This run uses the IHP SG13G2 PDK with a modified .lib file. The gates' delay, capacitance and power values were changed, so the results differ from those of the original IHP SG13G2. The other PDK files (.lef, .gds, wire RC) are unchanged.

[config.mk]
export PLATFORM = ihp-sg13g2
export DESIGN_NAME = rr_arbiter_8
export DESIGN_NICKNAME = d
export VERILOG_FILES = /design/src/rtl/rr_arbiter_8.sv
export SDC_FILE = /design/constraint.sdc
export NUM_CORES = 1
export LEC_CHECK = 0
export ABC_CLOCK_PERIOD_IN_PS = 3200
export BUFFER_PORTS_ARGS = -buffer_cell sg13g2_buf_2
export CAP_MARGIN = 20
export CELL_PAD_IN_SITES_DETAIL_PLACEMENT = 1
export CELL_PAD_IN_SITES_GLOBAL_PLACEMENT = 2
export CORE_ASPECT_RATIO = 0.8
export CORE_MARGIN = 20
export CORE_UTILIZATION = 43
export CTS_CLUSTER_SIZE = 8
export DETAILED_ROUTE_END_ITERATION = 12
export LIB_FILES = /design/modified/sg13g2_stdcell_typ_1p20V_25C.lib
export PLACE_DENSITY = 0.86
export RECOVER_POWER = 50
export SLEW_MARGIN = 20
export SYNTH_ARGS = -nofsm -noshare
export SYNTH_HDL_FRONTEND = slang
export SYNTH_SLANG_ARGS = --single-unit
[constraint.sdc]
create_clock -name clk -period 3.2 [get_ports clk]
set_clock_uncertainty 0.15 [all_clocks]
set_input_delay 0.16 -clock clk [delete_from_list [all_inputs] [get_ports clk]]
set_output_delay 0.16 -clock clk [all_outputs]
set_load 0.01 [all_outputs]
[src/rtl/rr_arbiter_8.sv]
// rr_arbiter_8: eight-client round-robin arbiter with hold limit and one-cycle turnaround gap
// Ports:
//   clk, rst            rising-edge clock, synchronous active-high reset
//   req[7:0]            level-sensitive request per client
//   gnt[7:0]            registered one-hot grant, zero when idle
//   gnt_idx[2:0]        registered index of the grant holder, zero when idle
//   gnt_valid           high while a grant is held
//   preempt             one-cycle pulse in the gap after a hold-limit release
module rr_arbiter_8 #(
    parameter int unsigned MAX_HOLD = 16
) (
    input  logic       clk,
    input  logic       rst,
    input  logic [7:0] req,
    output logic [7:0] gnt,
    output logic [2:0] gnt_idx,
    output logic       gnt_valid,
    output logic       preempt
);
    typedef enum logic [1:0] {IDLE, GRANT, PAUSE} state_t;
    state_t     state_q, state_d;
    logic [2:0] ptr_q, ptr_d, idx_q, idx_d, off;
    logic [7:0] hold_q, hold_d, gnt_q, gnt_d, rot, lim;
    logic       valid_q, valid_d, preempt_q, preempt_d, rel_n, rel_f;
    assign lim = 8'(MAX_HOLD);
    // rotate so the pointer position sits at bit 0; the lowest set bit is then the winner offset
    always_comb begin
        rot = 8'({req, req} >> ptr_q);
        off = '0;
        for (int i = 7; i >= 0; i--) if (rot[i]) off = 3'(i);
    end
    assign rel_n = !req[idx_q];
    assign rel_f = hold_q == lim && (req & ~gnt_q) != '0;
    always_comb begin
        state_d   = state_q;
        ptr_d     = ptr_q;
        hold_d    = hold_q;
        idx_d     = idx_q;
        gnt_d     = gnt_q;
        valid_d   = valid_q;
        preempt_d = 1'b0;
        case (state_q)
            IDLE: if (req != '0) begin
                state_d = GRANT;
                idx_d   = ptr_q + off;
                gnt_d   = 8'd1 << idx_d;
                valid_d = 1'b1;
                hold_d  = 8'd1;
            end
            GRANT: if (rel_n || rel_f) begin
                state_d   = PAUSE;
                ptr_d     = idx_q + 3'd1;
                idx_d     = '0;
                gnt_d     = '0;
                valid_d   = 1'b0;
                hold_d    = '0;
                preempt_d = !rel_n;
            end else begin
                hold_d = hold_q == lim ? hold_q : hold_q + 8'd1;
            end
            default: state_d = IDLE;
        endcase
    end
    always_ff @(posedge clk) begin
        if (rst) begin
            state_q   <= IDLE;
            ptr_q     <= '0;
            hold_q    <= '0;
            idx_q     <= '0;
            gnt_q     <= '0;
            valid_q   <= 1'b0;
            preempt_q <= 1'b0;
        end else begin
            state_q   <= state_d;
            ptr_q     <= ptr_d;
            hold_q    <= hold_d;
            idx_q     <= idx_d;
            gnt_q     <= gnt_d;
            valid_q   <= valid_d;
            preempt_q <= preempt_d;
        end
    end
    assign gnt       = gnt_q;
    assign gnt_idx   = idx_q;
    assign gnt_valid = valid_q;
    assign preempt   = preempt_q;
endmodule

[ihp-sg13g2_excerpts/config.mk]
# From ihp-sg13g2/config.mk (excerpt)
# A value set with ?= is a default, which the design's own settings replace.
export DONT_USE_CELLS += \
sg13g2_lgcp_1 \
sg13g2_sighold \
sg13g2_slgcp_1 \
sg13g2_dfrbp_2
export IO_PLACER_V ?= Metal2
export IO_PLACER_H ?= Metal3
export MIN_ROUTING_LAYER    ?= Metal2
export MAX_ROUTING_LAYER    ?= Metal5
[ihp-sg13g2_excerpts/tech.lef]
# From ihp-sg13g2/lef/sg13g2_tech.lef (excerpt)
LAYER Metal2
  TYPE ROUTING ;
  DIRECTION VERTICAL ;
  PITCH 0.48 ;
  WIDTH 0.20 ;
END Metal2
LAYER Metal3
  TYPE ROUTING ;
  DIRECTION HORIZONTAL ;
  PITCH 0.42 ;
  WIDTH 0.20 ;
END Metal3
LAYER Metal4
  TYPE ROUTING ;
  DIRECTION VERTICAL ;
  PITCH 0.48 ;
  WIDTH 0.20 ;
END Metal4
LAYER Metal5
  TYPE ROUTING ;
  DIRECTION HORIZONTAL ;
  PITCH 0.42 ;
  WIDTH 0.20 ;
END Metal5
# From ihp-sg13g2/lef/sg13g2_stdcell.lef (excerpt)
SITE CoreSite
  CLASS CORE ;
  SIZE 0.48 BY 3.78 ;
END CoreSite
[ihp-sg13g2_excerpts/setRC.tcl]
# From ihp-sg13g2/setRC.tcl (excerpt)
# kohm/um and pF/um, for estimates until the routed wires are extracted.
set_layer_rc -layer Metal2 -resistance 2.53519E-03 -capacitance 1.69121E-04
set_layer_rc -layer Metal3 -resistance 1.54329E-03 -capacitance 1.82832E-04
set_layer_rc -layer Metal4 -resistance 6.31424E-04 -capacitance 1.66454E-04
set_layer_rc -layer Metal5 -resistance 6.84051E-04 -capacitance 8.57431E-05
set_wire_rc -signal -resistance 2.07259E-03 -capacitance 1.73072E-04
set_wire_rc -clock -resistance 2.48603E-03 -capacitance 1.44812E-04
[ihp-sg13g2_excerpts/modified/cells.lib]
/* Modified .lib (not the original IHP SG13G2 values) */
/* Excerpt of the modified library that the flow read. It holds, for a selection of cell families,
   the type with the most total area after synthesis. It also covers part of the worst setup path
   after synthesis. Some of that path's arcs have their delay table, with only the index points near
   the path's slews and loads. Further tables are examples, with their first few index points only.
   Everything else is left out. */
/* /design/modified/sg13g2_stdcell_typ_1p20V_25C.lib (modified) */
library (sg13g2_stdcell_typ_1p20V_25C) {
  delay_model : table_lookup;
  capacitive_load_unit (1,pf);
  leakage_power_unit : "1pW";
  time_unit : "1ns";
  voltage_unit : "1V";
  nom_voltage : 1.2;
  power_lut_template (POWER_7x7ds1) {
    variable_1 : input_transition_time;
    variable_2 : total_output_net_capacitance;
  }
  lu_table_template (TIMING_DELAY_7x7ds1) {
    variable_1 : input_net_transition;
    variable_2 : total_output_net_capacitance;
  }
  power_lut_template (passive_POWER_7x1ds1) {
    variable_1 : input_transition_time;
  }
  cell (sg13g2_a21o_1) {
    area : 12.7008;
    cell_leakage_power : 102.892;
    pin (X) {
      direction : "output";
      function : "((A1*A2)+B1)";
    }
    pin (A1) {
      direction : "input";
      capacitance : 0.00214689;
    }
    pin (A2) {
      direction : "input";
      capacitance : 0.0022178;
    }
    pin (B1) {
      direction : "input";
      capacitance : 0.00207899;
    }
  }
  cell (sg13g2_a21oi_1) {
    area : 9.072;
    pin (Y) {
      direction : "output";
      function : "!((A1*A2)+B1)";
      timing () {
        related_pin : "A2";
        timing_sense : negative_unate;
        timing_type : combinational;
        cell_rise (TIMING_DELAY_7x7ds1) {
          index_1 ("0.0186, 0.0966");
          index_2 ("0.001, 0.0234");
          values ( \
            "0.0939568, 0.318831", \
            "0.142143, 0.375579" \
          );
        }
      }
    }
    pin (A1) {
      direction : "input";
      capacitance : 0.002381;
    }
    pin (A2) {
      direction : "input";
      capacitance : 0.0024091;
    }
    pin (B1) {
      direction : "input";
      capacitance : 0.00227385;
    }
  }
  cell (sg13g2_and2_1) {
    area : 9.072;
    cell_leakage_power : 118.345;
    pin (X) {
      direction : "output";
      function : "(A*B)";
      timing () {
        related_pin : "A";
        timing_sense : positive_unate;
        timing_type : combinational;
        cell_rise (TIMING_DELAY_7x7ds1) {
          index_1 ("0.0186, 0.0966, 0.174");
          index_2 ("0.001, 0.0234, 0.039");
          values ( \
            "0.0914905, 0.186413, 0.246723", \
            "0.135912, 0.232178, 0.292383", \
            "0.165063, 0.262469, 0.322986" \
          );
        }
      }
    }
    pin (A) {
      direction : "input";
      capacitance : 0.00195777;
    }
    pin (B) {
      direction : "input";
      capacitance : 0.00195281;
    }
  }
  cell (sg13g2_buf_16) {
    area : 45.36;
    pin (X) {
      direction : "output";
      function : "A";
      timing () {
        related_pin : "A";
        timing_sense : positive_unate;
        timing_type : combinational;
        cell_rise (TIMING_DELAY_7x7ds1) {
          index_1 ("0.0186, 0.0966");
          index_2 ("0.001, 0.3744");
          values ( \
            "0.0727605, 0.168925", \
            "0.121693, 0.219409" \
          );
        }
      }
    }
    pin (A) {
      direction : "input";
      capacitance : 0.0155154;
    }
  }
  cell (sg13g2_buf_2) {
    area : 9.072;
    cell_leakage_power : 214.223;
    pin (X) {
      direction : "output";
      function : "A";
    }
    pin (A) {
      direction : "input";
      capacitance : 0.00238353;
    }
  }
  cell (sg13g2_dfrbpq_1) {
    area : 48.9888;
    cell_leakage_power : 551.357;
    pin (Q) {
      direction : "output";
      function : "IQ";
      timing () {
        related_pin : "CLK";
        timing_sense : non_unate;
        timing_type : rising_edge;
        cell_rise (TIMING_DELAY_7x7ds1) {
          index_1 ("0.0186, 0.0966");
          index_2 ("0.001, 0.0234");
          values ( \
            "0.189138, 0.268083", \
            "0.234598, 0.314239" \
          );
        }
      }
    }
    pin (CLK) {
      direction : "input";
      capacitance : 0.00232653;
      internal_power () {
        rise_power (passive_POWER_7x1ds1) {
          index_1 ("0.0186, 0.0966, 0.174");
          values ( \
            "0.00684902, 0.00660951, 0.00662588" \
          );
        }
      }
    }
    pin (D) {
      direction : "input";
      capacitance : 0.00119248;
    }
    pin (RESET_B) {
      direction : "input";
      capacitance : 0.00427279;
    }
    ff (IQ,IQN) {
      clear : "RESET_B'";
      clocked_on : "CLK";
      next_state : "D";
    }
  }
  cell (sg13g2_inv_1) {
    area : 5.4432;
    cell_leakage_power : 75.6038;
    pin (Y) {
      direction : "output";
      function : "!(A)";
      timing () {
        related_pin : "A";
        timing_sense : negative_unate;
        timing_type : combinational;
        cell_rise (TIMING_DELAY_7x7ds1) {
          index_1 ("0.0186, 0.0966");
          index_2 ("0.001, 0.0234, 0.039");
          values ( \
            "0.0298188, 0.123101, 0.185799", \
            "0.0577584, 0.1847, 0.249896" \
          );
        }
      }
    }
    pin (A) {
      direction : "input";
      capacitance : 0.00194987;
    }
  }
  cell (sg13g2_mux2_2) {
    area : 19.9584;
    pin (X) {
      direction : "output";
      function : "(!S*A0)+(S*A1)";
      timing () {
        related_pin : "A0";
        timing_sense : positive_unate;
        timing_type : combinational;
        cell_fall (TIMING_DELAY_7x7ds1) {
          index_1 ("0.0186, 0.0966");
          index_2 ("0.001, 0.0468");
          values ( \
            "0.117344, 0.205617", \
            "0.150593, 0.239095" \
          );
        }
      }
    }
    pin (A0) {
      direction : "input";
      capacitance : 0.00260576;
    }
    pin (A1) {
      direction : "input";
      capacitance : 0.00270275;
    }
    pin (S) {
      direction : "input";
      capacitance : 0.00473965;
    }
  }
  cell (sg13g2_mux4_1) {
    area : 38.1024;
    cell_leakage_power : 381.279;
    pin (X) {
      direction : "output";
      function : "(A0*(!S0*!S1))+(A1*(S0*!S1))+(A2*(!S0*S1))+(A3*(S0*S1))";
      internal_power () {
        related_pin : "S1";
        rise_power (POWER_7x7ds1) {
          index_1 ("0.0186, 0.0966");
          index_2 ("0.001, 0.0234, 0.039");
          values ( \
            "0.00565172, 0.00587911, 0.00591384", \
            "0.0058747, 0.00615013, 0.00616821" \
          );
        }
      }
    }
    pin (A0) {
      direction : "input";
      capacitance : 0.00261546;
    }
    pin (A1) {
      direction : "input";
      capacitance : 0.00259416;
    }
    pin (A2) {
      direction : "input";
      capacitance : 0.00261419;
    }
    pin (A3) {
      direction : "input";
      capacitance : 0.00267224;
    }
    pin (S0) {
      direction : "input";
      capacitance : 0.00775385;
    }
    pin (S1) {
      direction : "input";
      capacitance : 0.00471697;
    }
  }
  cell (sg13g2_nand2_1) {
    area : 7.2576;
    cell_leakage_power : 71.4961;
    pin (Y) {
      direction : "output";
      function : "!(A*B)";
    }
    pin (A) {
      direction : "input";
      capacitance : 0.00196243;
    }
    pin (B) {
      direction : "input";
      capacitance : 0.00202512;
    }
  }
  cell (sg13g2_nand4_1) {
    area : 10.8864;
    pin (Y) {
      direction : "output";
      function : "!(A*B*C*D)";
      timing () {
        related_pin : "B";
        timing_sense : negative_unate;
        timing_type : combinational;
        cell_fall (TIMING_DELAY_7x7ds1) {
          index_1 ("0.0186, 0.0966");
          index_2 ("0.001, 0.0234, 0.039");
          values ( \
            "0.0633886, 0.221786, 0.330663", \
            "0.086423, 0.25029, 0.359702" \
          );
        }
      }
    }
    pin (A) {
      direction : "input";
      capacitance : 0.0019523;
    }
    pin (B) {
      direction : "input";
      capacitance : 0.00204703;
    }
    pin (C) {
      direction : "input";
      capacitance : 0.00205977;
    }
    pin (D) {
      direction : "input";
      capacitance : 0.00203955;
    }
  }
  cell (sg13g2_nor2_1) {
    area : 7.2576;
    cell_leakage_power : 106.142;
    pin (Y) {
      direction : "output";
      function : "!(A+B)";
      internal_power () {
        related_pin : "B";
        rise_power (POWER_7x7ds1) {
          index_1 ("0.0186, 0.0966");
          index_2 ("0.001, 0.0234");
          values ( \
            "0.00120234, 0.00142722", \
            "0.00115744, 0.00129088" \
          );
        }
      }
    }
    pin (A) {
      direction : "input";
      capacitance : 0.00301027;
    }
    pin (B) {
      direction : "input";
      capacitance : 0.00288987;
    }
  }
  cell (sg13g2_nor4_2) {
    area : 21.7728;
    pin (Y) {
      direction : "output";
      function : "!(A+B+C+D)";
      timing () {
        related_pin : "B";
        timing_sense : negative_unate;
        timing_type : combinational;
        cell_rise (TIMING_DELAY_7x7ds1) {
          index_1 ("0.0186, 0.0966, 0.174");
          index_2 ("0.001, 0.0468");
          values ( \
            "0.128746, 0.461263", \
            "0.159444, 0.493569", \
            "0.179424, 0.519262" \
          );
        }
      }
    }
    pin (A) {
      direction : "input";
      capacitance : 0.00570129;
    }
    pin (B) {
      direction : "input";
      capacitance : 0.00565999;
    }
    pin (C) {
      direction : "input";
      capacitance : 0.00561534;
    }
    pin (D) {
      direction : "input";
      capacitance : 0.00547863;
    }
  }
  cell (sg13g2_o21ai_1) {
    area : 9.072;
    cell_leakage_power : 82.316;
    pin (Y) {
      direction : "output";
      function : "!((A1+A2)*B1)";
      timing () {
        related_pin : "A1";
        timing_sense : negative_unate;
        timing_type : combinational;
        cell_rise (TIMING_DELAY_7x7ds1) {
          index_1 ("0.0186, 0.0966");
          index_2 ("0.001, 0.0234");
          values ( \
            "0.0621626, 0.207973", \
            "0.0886739, 0.23811" \
          );
        }
      }
    }
    pin (A1) {
      direction : "input";
      capacitance : 0.00350641;
    }
    pin (A2) {
      direction : "input";
      capacitance : 0.00347422;
    }
    pin (B1) {
      direction : "input";
      capacitance : 0.00333802;
    }
  }
  cell (sg13g2_or3_1) {
    area : 12.7008;
    cell_leakage_power : 132.896;
    pin (X) {
      direction : "output";
      function : "(A+B+C)";
      timing () {
        related_pin : "A";
        timing_sense : positive_unate;
        timing_type : combinational;
        cell_rise (TIMING_DELAY_7x7ds1) {
          index_1 ("0.0186, 0.0966");
          index_2 ("0.001, 0.0234");
          values ( \
            "0.0845689, 0.173178", \
            "0.138129, 0.227255" \
          );
        }
      }
    }
    pin (A) {
      direction : "input";
      capacitance : 0.00181596;
    }
    pin (B) {
      direction : "input";
      capacitance : 0.00176934;
    }
    pin (C) {
      direction : "input";
      capacitance : 0.00168216;
    }
  }
  cell (sg13g2_tiehi) {
    area : 7.2576;
    cell_leakage_power : 66.776;
    pin (L_HI) {
      direction : "output";
      function : "1";
    }
  }
  cell (sg13g2_xnor2_1) {
    area : 14.5152;
    cell_leakage_power : 114.913;
    pin (Y) {
      direction : "output";
      function : "!(A^B)";
      timing () {
        related_pin : "A";
        timing_sense : non_unate;
        timing_type : combinational;
        cell_rise (TIMING_DELAY_7x7ds1) {
          index_1 ("0.0186, 0.0966");
          index_2 ("0.001, 0.0234");
          values ( \
            "0.0723468, 0.247932", \
            "0.108977, 0.290715" \
          );
        }
      }
    }
    pin (A) {
      direction : "input";
      capacitance : 0.00579044;
    }
    pin (B) {
      direction : "input";
      capacitance : 0.00524096;
    }
  }
}
# results with the modified .lib
# [Word level (Yosys, flattened, before mapping)]
# Index checks and enable logic that the tools add are counted.
[totals] inputBits=10 out_inout_bits=13 word_cells=60 register_bits=26
[op_classes] order_cmp=1 mux=26 bitwise=4 n_shift=2 reduce_logical=12 eq_ne=5 addsub=3
[ops] op="$mux W8" count=5
[ops] op="$pmux W8 S2" count=2
[ops] op="$mux W3" count=10
[ops] op="$reduce_bool A8 Y1" count=2
[ops] op="$shr A16 B3 Y8" count=1
[ops] op="$add A8 B1 Y8 const B" count=1
[ops] op="$and A8 B8 Y8" count=1
[ops] op="$eq A8 B5 Y1 const B" count=1
[ops] op="$not A8 Y8" count=1
[ops] op="$shl A1 B3 Y8 const A" count=1
[ops] op="$pmux W3 S2" count=1
[ops] op="$reduce_and A3 Y1" count=2
[ops] op="$lt A3 B4 Y1 const B" count=1
[ops] op="$mux W2" count=2
[ops] op="$ne A2 B2 Y1 const B" count=2
[ops] op="$pmux W2 S2" count=1
[ops] op="$reduce_and A2 Y1" count=2
[ops] op="$add A3 B1 Y3 const B" count=1
[ops] op="$add A3 B3 Y3" count=1
[ops] op="$bmux W1 S3" count=1
[ops] op="$mux W1" count=3
[ops] op="$ne A3 B3 Y1 const B" count=1
[ops] op="$reduce_or A3 Y1" count=1
[ops] op="$eq A2 B1 Y1 const B" count=1
[ops] op="other kinds (7)" count=8

# [Longest topological paths before layout]
[depth] word_depth=13 ltp_mapped=11 mapped_depth_nobuf=8

# [Least setup slack after synthesis]
# Ideal clock, no wire load.
[synth_path] path_type="reg-to-reg" from="reg ptr_q[1]" to="reg gnt_q[1], in the netlist gnt[1]" t_required_ns=2.901 setup_ns=0.149 slack_ns=1.215 period_less_slack_ns=1.985 path_stages_with_launch=12 t_arrival_ns=1.686 cell_sequence="dfrbpq_1 buf_16 buf_16 mux2_1 mux2_2 nor4_2 nor3_1 a21oi_2 buf_8 nand4_1 a21oi_1 a21o_1"
[synth_between] elab_chain_len=13
[synth_lines] element="from (decl)" line_no="22" rtl="logic [2:0] ptr_q, ptr_d, idx_q, idx_d, off;"
[synth_lines] element="from (signal assigned)" line_no="75" rtl="ptr_q <= ptr_d;"
[synth_lines] element="$shr A16 B3 Y8" line_no="28" rtl="rot = 8'({req, req} >> ptr_q);"
[synth_lines] element="$mux W3 (8 in series)" line_no="30" rtl="for (int i = 7; i >= 0; i--) if (rot[i]) off = 3'(i);"
[synth_lines] element="$add A3 B3 Y3 *" line_no="45" rtl="idx_d = ptr_q + off;"
[synth_lines] element="$shl A1 B3 Y8 *" line_no="46" rtl="gnt_d = 8'd1 << idx_d;"
[synth_lines] element="$mux W8 *" line_no="43" rtl="IDLE: if (req != '0) begin"
[synth_lines] element="$pmux W8 S2 *" line_no="42" rtl="case (state_q)"
[synth_lines] element="to (signal assigned)" line_no="78" rtl="gnt_q <= gnt_d;"
[synth_lines] element="to (decl)" line_no="23" rtl="logic [7:0] hold_q, hold_d, gnt_q, gnt_d, rot, lim;"
# Every way passes the cells marked *; elsewhere a longest branch is shown, timed or not. The select of a mux whose other input is x is not followed.
# A chain may end at the register's enable or synchronous reset.

# [Worst setup path in the final report]
[layout_path] from="reg ptr_q[1]" to="reg gnt_q[0], in the netlist gnt[0]"
# The elaborated chain is that of the path after synthesis.

# [Use of the excerpt's cells after synthesis]
[synth_cells_by_type] cell_type="dfrbpq_1" count=26 area_um2=1273.7
[synth_cells_by_type] cell_type="mux4_1" count=10 area_um2=381.0
[synth_cells_by_type] cell_type="nor2_1" count=23 area_um2=166.9
[synth_cells_by_type] cell_type="nand2_1" count=20 area_um2=145.2
[synth_cells_by_type] cell_type="xnor2_1" count=8 area_um2=116.1
[synth_cells_by_type] cell_type="buf_2" count=12 area_um2=108.9
[synth_cells_by_type] cell_type="o21ai_1" count=12 area_um2=108.9
[synth_cells_by_type] cell_type="a21o_1" count=8 area_um2=101.6
[synth_cells_by_type] cell_type="a21oi_1" count=11 area_um2=99.8
[synth_cells_by_type] cell_type="and2_1" count=10 area_um2=90.7
[synth_cells_by_type] cell_type="buf_16" count=2 area_um2=90.7
[synth_cells_by_type] cell_type="nand4_1" count=7 area_um2=76.2
[synth_cells_by_type] cell_type="inv_1" count=8 area_um2=43.5
[synth_cells_by_type] cell_type="nor4_2" count=2 area_um2=43.5
[synth_cells_by_type] cell_type="or3_1" count=3 area_um2=38.1
[synth_cells_by_type] cell_type="mux2_2" count=1 area_um2=20.0
[synth_cells_by_type] cell_type="tiehi" count=1 area_um2=7.3
[synth_cells_by_type] cell_type="other types (15)" count=71 area_um2=834.4
[synth_cells_by_type] cell_type="all cells" count=235 area_um2=3746.5

# [Slew, load and delay along the worst setup path after synthesis]
# Ideal clock, no wire load.
[synth_launch] path_type="reg-to-reg" launch_clk_at_ns=0.0000
[synth_path_arcs] cell_type="dfrbpq_1" arc="CLK->Q" edge_in_out="rise->rise" input_slew_ns=0.0000 output_load_pF=0.0158 cell_delay_ns=0.2303
[synth_path_arcs] cell_type="buf_16" arc="A->X" edge_in_out="rise->rise" input_slew_ns=0.0894 output_load_pF=0.0375 cell_delay_ns=0.1267
[synth_path_arcs] cell_type="buf_16" arc="A->X" edge_in_out="rise->rise" input_slew_ns=0.0344 output_load_pF=0.0445 cell_delay_ns=0.0939
[synth_path_arcs] cell_type="mux2_1" arc="S->X" edge_in_out="rise->fall" input_slew_ns=0.0334 output_load_pF=0.0051 cell_delay_ns=0.1572
[synth_path_arcs] cell_type="mux2_2" arc="A0->X" edge_in_out="fall->fall" input_slew_ns=0.0422 output_load_pF=0.0118 cell_delay_ns=0.1482
[synth_path_arcs] cell_type="nor4_2" arc="B->Y" edge_in_out="fall->rise" input_slew_ns=0.0499 output_load_pF=0.0064 cell_delay_ns=0.1802
[synth_path_arcs] cell_type="nor3_1" arc="A->Y" edge_in_out="rise->fall" input_slew_ns=0.1430 output_load_pF=0.0043 cell_delay_ns=0.0987
[synth_path_arcs] cell_type="a21oi_2" arc="B1->Y" edge_in_out="fall->rise" input_slew_ns=0.0637 output_load_pF=0.0097 cell_delay_ns=0.1407
[synth_path_arcs] cell_type="buf_8" arc="A->X" edge_in_out="rise->rise" input_slew_ns=0.1240 output_load_pF=0.0230 cell_delay_ns=0.1445
[synth_path_arcs] cell_type="nand4_1" arc="B->Y" edge_in_out="rise->fall" input_slew_ns=0.0388 output_load_pF=0.0024 cell_delay_ns=0.0791
[synth_path_arcs] cell_type="a21oi_1" arc="A2->Y" edge_in_out="fall->rise" input_slew_ns=0.0650 output_load_pF=0.0021 cell_delay_ns=0.1342
[synth_path_arcs] cell_type="a21o_1" arc="B1->X" edge_in_out="rise->rise" input_slew_ns=0.1022 output_load_pF=0.0012 cell_delay_ns=0.1523
[synth_capture] t_arrival_ns=1.6860 t_required_ns=2.9009 slack_ns=1.2149

# results with the modified .lib
==> results.py <==
metrics = {
    "sta": {
        "max_slew_margin_pct": 83.62,
        "min_period_ps": 2517,
        "finalHoldViolCount": 0,
        "tightest_slew_ps": 410.8,
        "finalSetupViolCount": 0,
        "fin_ws_ps": 683.2,
        "fmax_mhz": 397.3,
        "setup_tns_ps": 0,
        "rsz0062_at_grt": "no",
        "drv_slew": 0,
        "drv_fanout": 0,
        "holdWs_ps": 200.9,
        "fin_crit_sh_pct": 78.65,
    },
    "finish": {
        "syn_to_final_growth_pct": 9.153,
        "multi_input_area_sq_um": 2148,
        "fin_nets": 302,
        "drive_gt1_share_pct": 8.219,
        "fin_cells": 292,
        "nFillCells": 586,
        "register_area_sq_um": 1274,
        "diodes": 0,
    },
    "worst_setup_path": {
        "crit_start": "ptr_q[1]",
        "crit_type": "flip-flop to flip-flop",
        "r2r_start": "ptr_q[1]",
        "end_kind": "flip-flop",
        "crit_path_start_kind": "flip-flop",
        "cp_max_fo": 7,
        "reg2reg_depth": 9,
        "arrival_ps": 2480,
        "cp.required_ps": 3160,
    },
    "clock_network": {
        "clk_latency_ps": 260,
        "post_cts_resized": 0,
        "postCtsSetupBuffers": 0,
        "h-tree-depth": 2,
        "clk_pin_slew_ps": 70,
        "cts.sinks": 26,
        "cts_tree": "built",
        "cts_buffers": 5,
        "cts-root-buf": "buf_4",
        "cts_hold_buf": 1,
        "ctsLongestPathBuffers": 2,
    },
    "routing": {
        "drt-wirelength-per-cell_um": 25.96,
        "drtAntennaViolNets": 0,
        "vias": 1795,
        "drt_first_pass_iters": 4,
        "post_drt_via_cell_ratio": 6.147,
        "first_iter_violations": 87,
        "drc": 0,
        "drt_wl_total_um": 7580,
    },
    "power": {
        "p_seq_share_pct": 52.1,
        "peakVddDrop_v": 0.0009774,
        "p_clk_share_pct": 20.8,
        "p_int_mw": 0.4048,
        "power_leakage_nw": 278.5,
        "p_switching_mw": 0.1862,
        "p_comb_share_pct": 27.1,
        "p_per_area_nw_per_um2": 144.6,
        "p_sw_share_pct": 31.50,
    },
    "placement": {
        "portBuffers": 22,
        "dp_slack_ps": 750.5,
        "place.gp.congestion": 0.4976,
        "hpwl_um": 6117,
        "place_inst": 284,
    },
    "die": {
        "dieArea_sq_um": 17830,
        "die_w_um": 144.4,
        "dieHeight_um": 123.5,
        "fp-row-count": 21,
        "tap_cells": 0,
        "placeableCoreArea_sq_um": 8268,
        "initial_utilization_pct": 45.31,
        "ios": 23,
    },
    "logic_synthesis": {
        "syn_inst": 235,
        "synth.avg_cell_area_sq_um": 15.94,
        "ys_seq_area_share_pct": 34.00,
        "yosys.area.top_type": "dfrbpq_1",
        "ys_ff_latch": 26,
        "yosys-top-cells-area": "dfrbpq_1 (34%), mux4_1 (10%), mux2_1 (4.8%)",
        "yosysUniqueCellTypes": 32,
        "synth_common_cells": "dfrbpq_1 (26), nor2_1 (23), nand2_1 (20)",
        "synth_top_area_share_pct": 34.00,
        "post-synth-top-count-cell": "dfrbpq_1",
        "synth-main-ff-cell": "dfrbpq_1",
        "synthesis.area_sq_um": 3747,
        "yosysWarnings": 1,
    },
    "flow_run": {
        "max-cap-violations": 0,
    },
    "status": {
        "outcome": "complete, no violations",
    },
    "global_routing": {
        "grt_pass1_vias": 1884,
        "antenna_found_initial": 0,
        "grt_pass1_wl_um": 12300,
        "grt_usage_pct": 5.967,
        "grt_max_degree": 9,
        "overflow": 0,
    },
    "hold_path": {
        "hp-class": "flip-flop to flip-flop",
        "hp-start": "gnt[7]",
        "holdPathStages": 2,
    },
}
[per-layer routing]
| metal | vias to the layer above | global-route usage [%] | part of all wire, % | wire [um] |
|---|---|---|---|---|
| Metal5 | - | 0 | 0.30 | 23 |
| Metal2 | 818 | 14.96 | 53 | 4049 |
| Metal4 | 2 | 0 | 1.1 | 87 |
| Metal3 | 22 | 9.580 | 45 | 3419 |
| Metal1 | 953 | - | - | - |
[power by group through the flow]
stage          Combinational (mW)  Sequential (mW)  Clock [mW]
2_1_floorplan               0.124            0.308           0
3_3_place_gp                0.160            0.314           0
3_5_place_dp                0.163            0.314           0
4_1_cts                     0.164            0.309       0.129
5_1_grt                     0.182            0.311       0.139
6_report                    0.160            0.308       0.123
[critical path, stage by stage (launching register included)]
cell      delay (ps)
dfrbpq_1         340
buf_1            290
buf_1            220
mux4_1           300
nor2_1            90
nand3_1          110
a21o_1           300
mux2_1           190
a21oi_1          160
a21o_1           220
[placed cells by master, fill, tap and decap left out, types with 2 or more instances in the layout]
cell / synthesis / routed
buf_1: 2 / 33
dfrbpq_1: 26 / 26
tiehi: 1 / 26
nor2_1: 23 / 23
nand2_1: 20 / 20
nor2b_1: 13 / 13
a21oi_1: 11 / 12
o21ai_1: 12 / 12
nand3_1: 11 / 11
buf_2: 12 / 11
and2_1: 10 / 10
mux4_1: 10 / 10
mux2_1: 10 / 10
inv_1: 8 / 8
a21o_1: 8 / 8
xnor2_1: 8 / 8
nand4_1: 7 / 7
a22oi_1: 7 / 7
nor4_1: 6 / 6
buf_4: 0 / 5
nand3b_1: 4 / 4
a21oi_2: 4 / 3
or2_1: 3 / 3
nor3_1: 3 / 3
or3_1: 3 / 3
nor4_2: 2 / 2
nand2b_1: 2 / 2
xor2_1: 2 / 2
[stage by stage]
stage / cell area [sq um] / total power [mW] / util, %
3_3_place_gp: 4012 / 0.4739 / 48.52
6_report: 4090 / 0.5913 / 49.46
2_1_floorplan: 3928 / 0.4316 / -
3_5_place_dp: 4012 / 0.4766 / 48.52
5_1_grt: 4090 / 0.6326 / 49.46
4_1_cts: 4119 / 0.6020 / 49.81
[final timing paths]
kind	endpoint	slack [ps]
setup / recovery	gnt[0]	680
hold / removal	gnt[7]	200
setup reg to reg	gnt[0]	680
hold reg to reg	gnt[7]	200
[kinds of logic after synthesis]
kind of cell | Yosys count | synth area share (%)
buf+inv | 27 | 8.330
compound gates | 43 | 12.25
mux | 21 | 15.55
xor+xnor | 10 | 3.874
simple gates | 107 | 25.81
other cells | 1 | 0.1937
flops | 26 | 34.00
[cell type report]
type,instances,area share (%)
multi-input cells,181,52.53
tie cells,26,4.614
repair buffers,43,8.252
clock buffers,7,2.218
inverters,9,1.242
flip-flops and latches,26,31.14
[sequential cells by signal (all words and copies together), names as in the netlist]
signal and flops:
gnt 8, gnt_idx 3, gnt_valid 1, hold_q 8, preempt 1, ptr_q 3
state_q 2
Power figures use the tool's default switching activity.
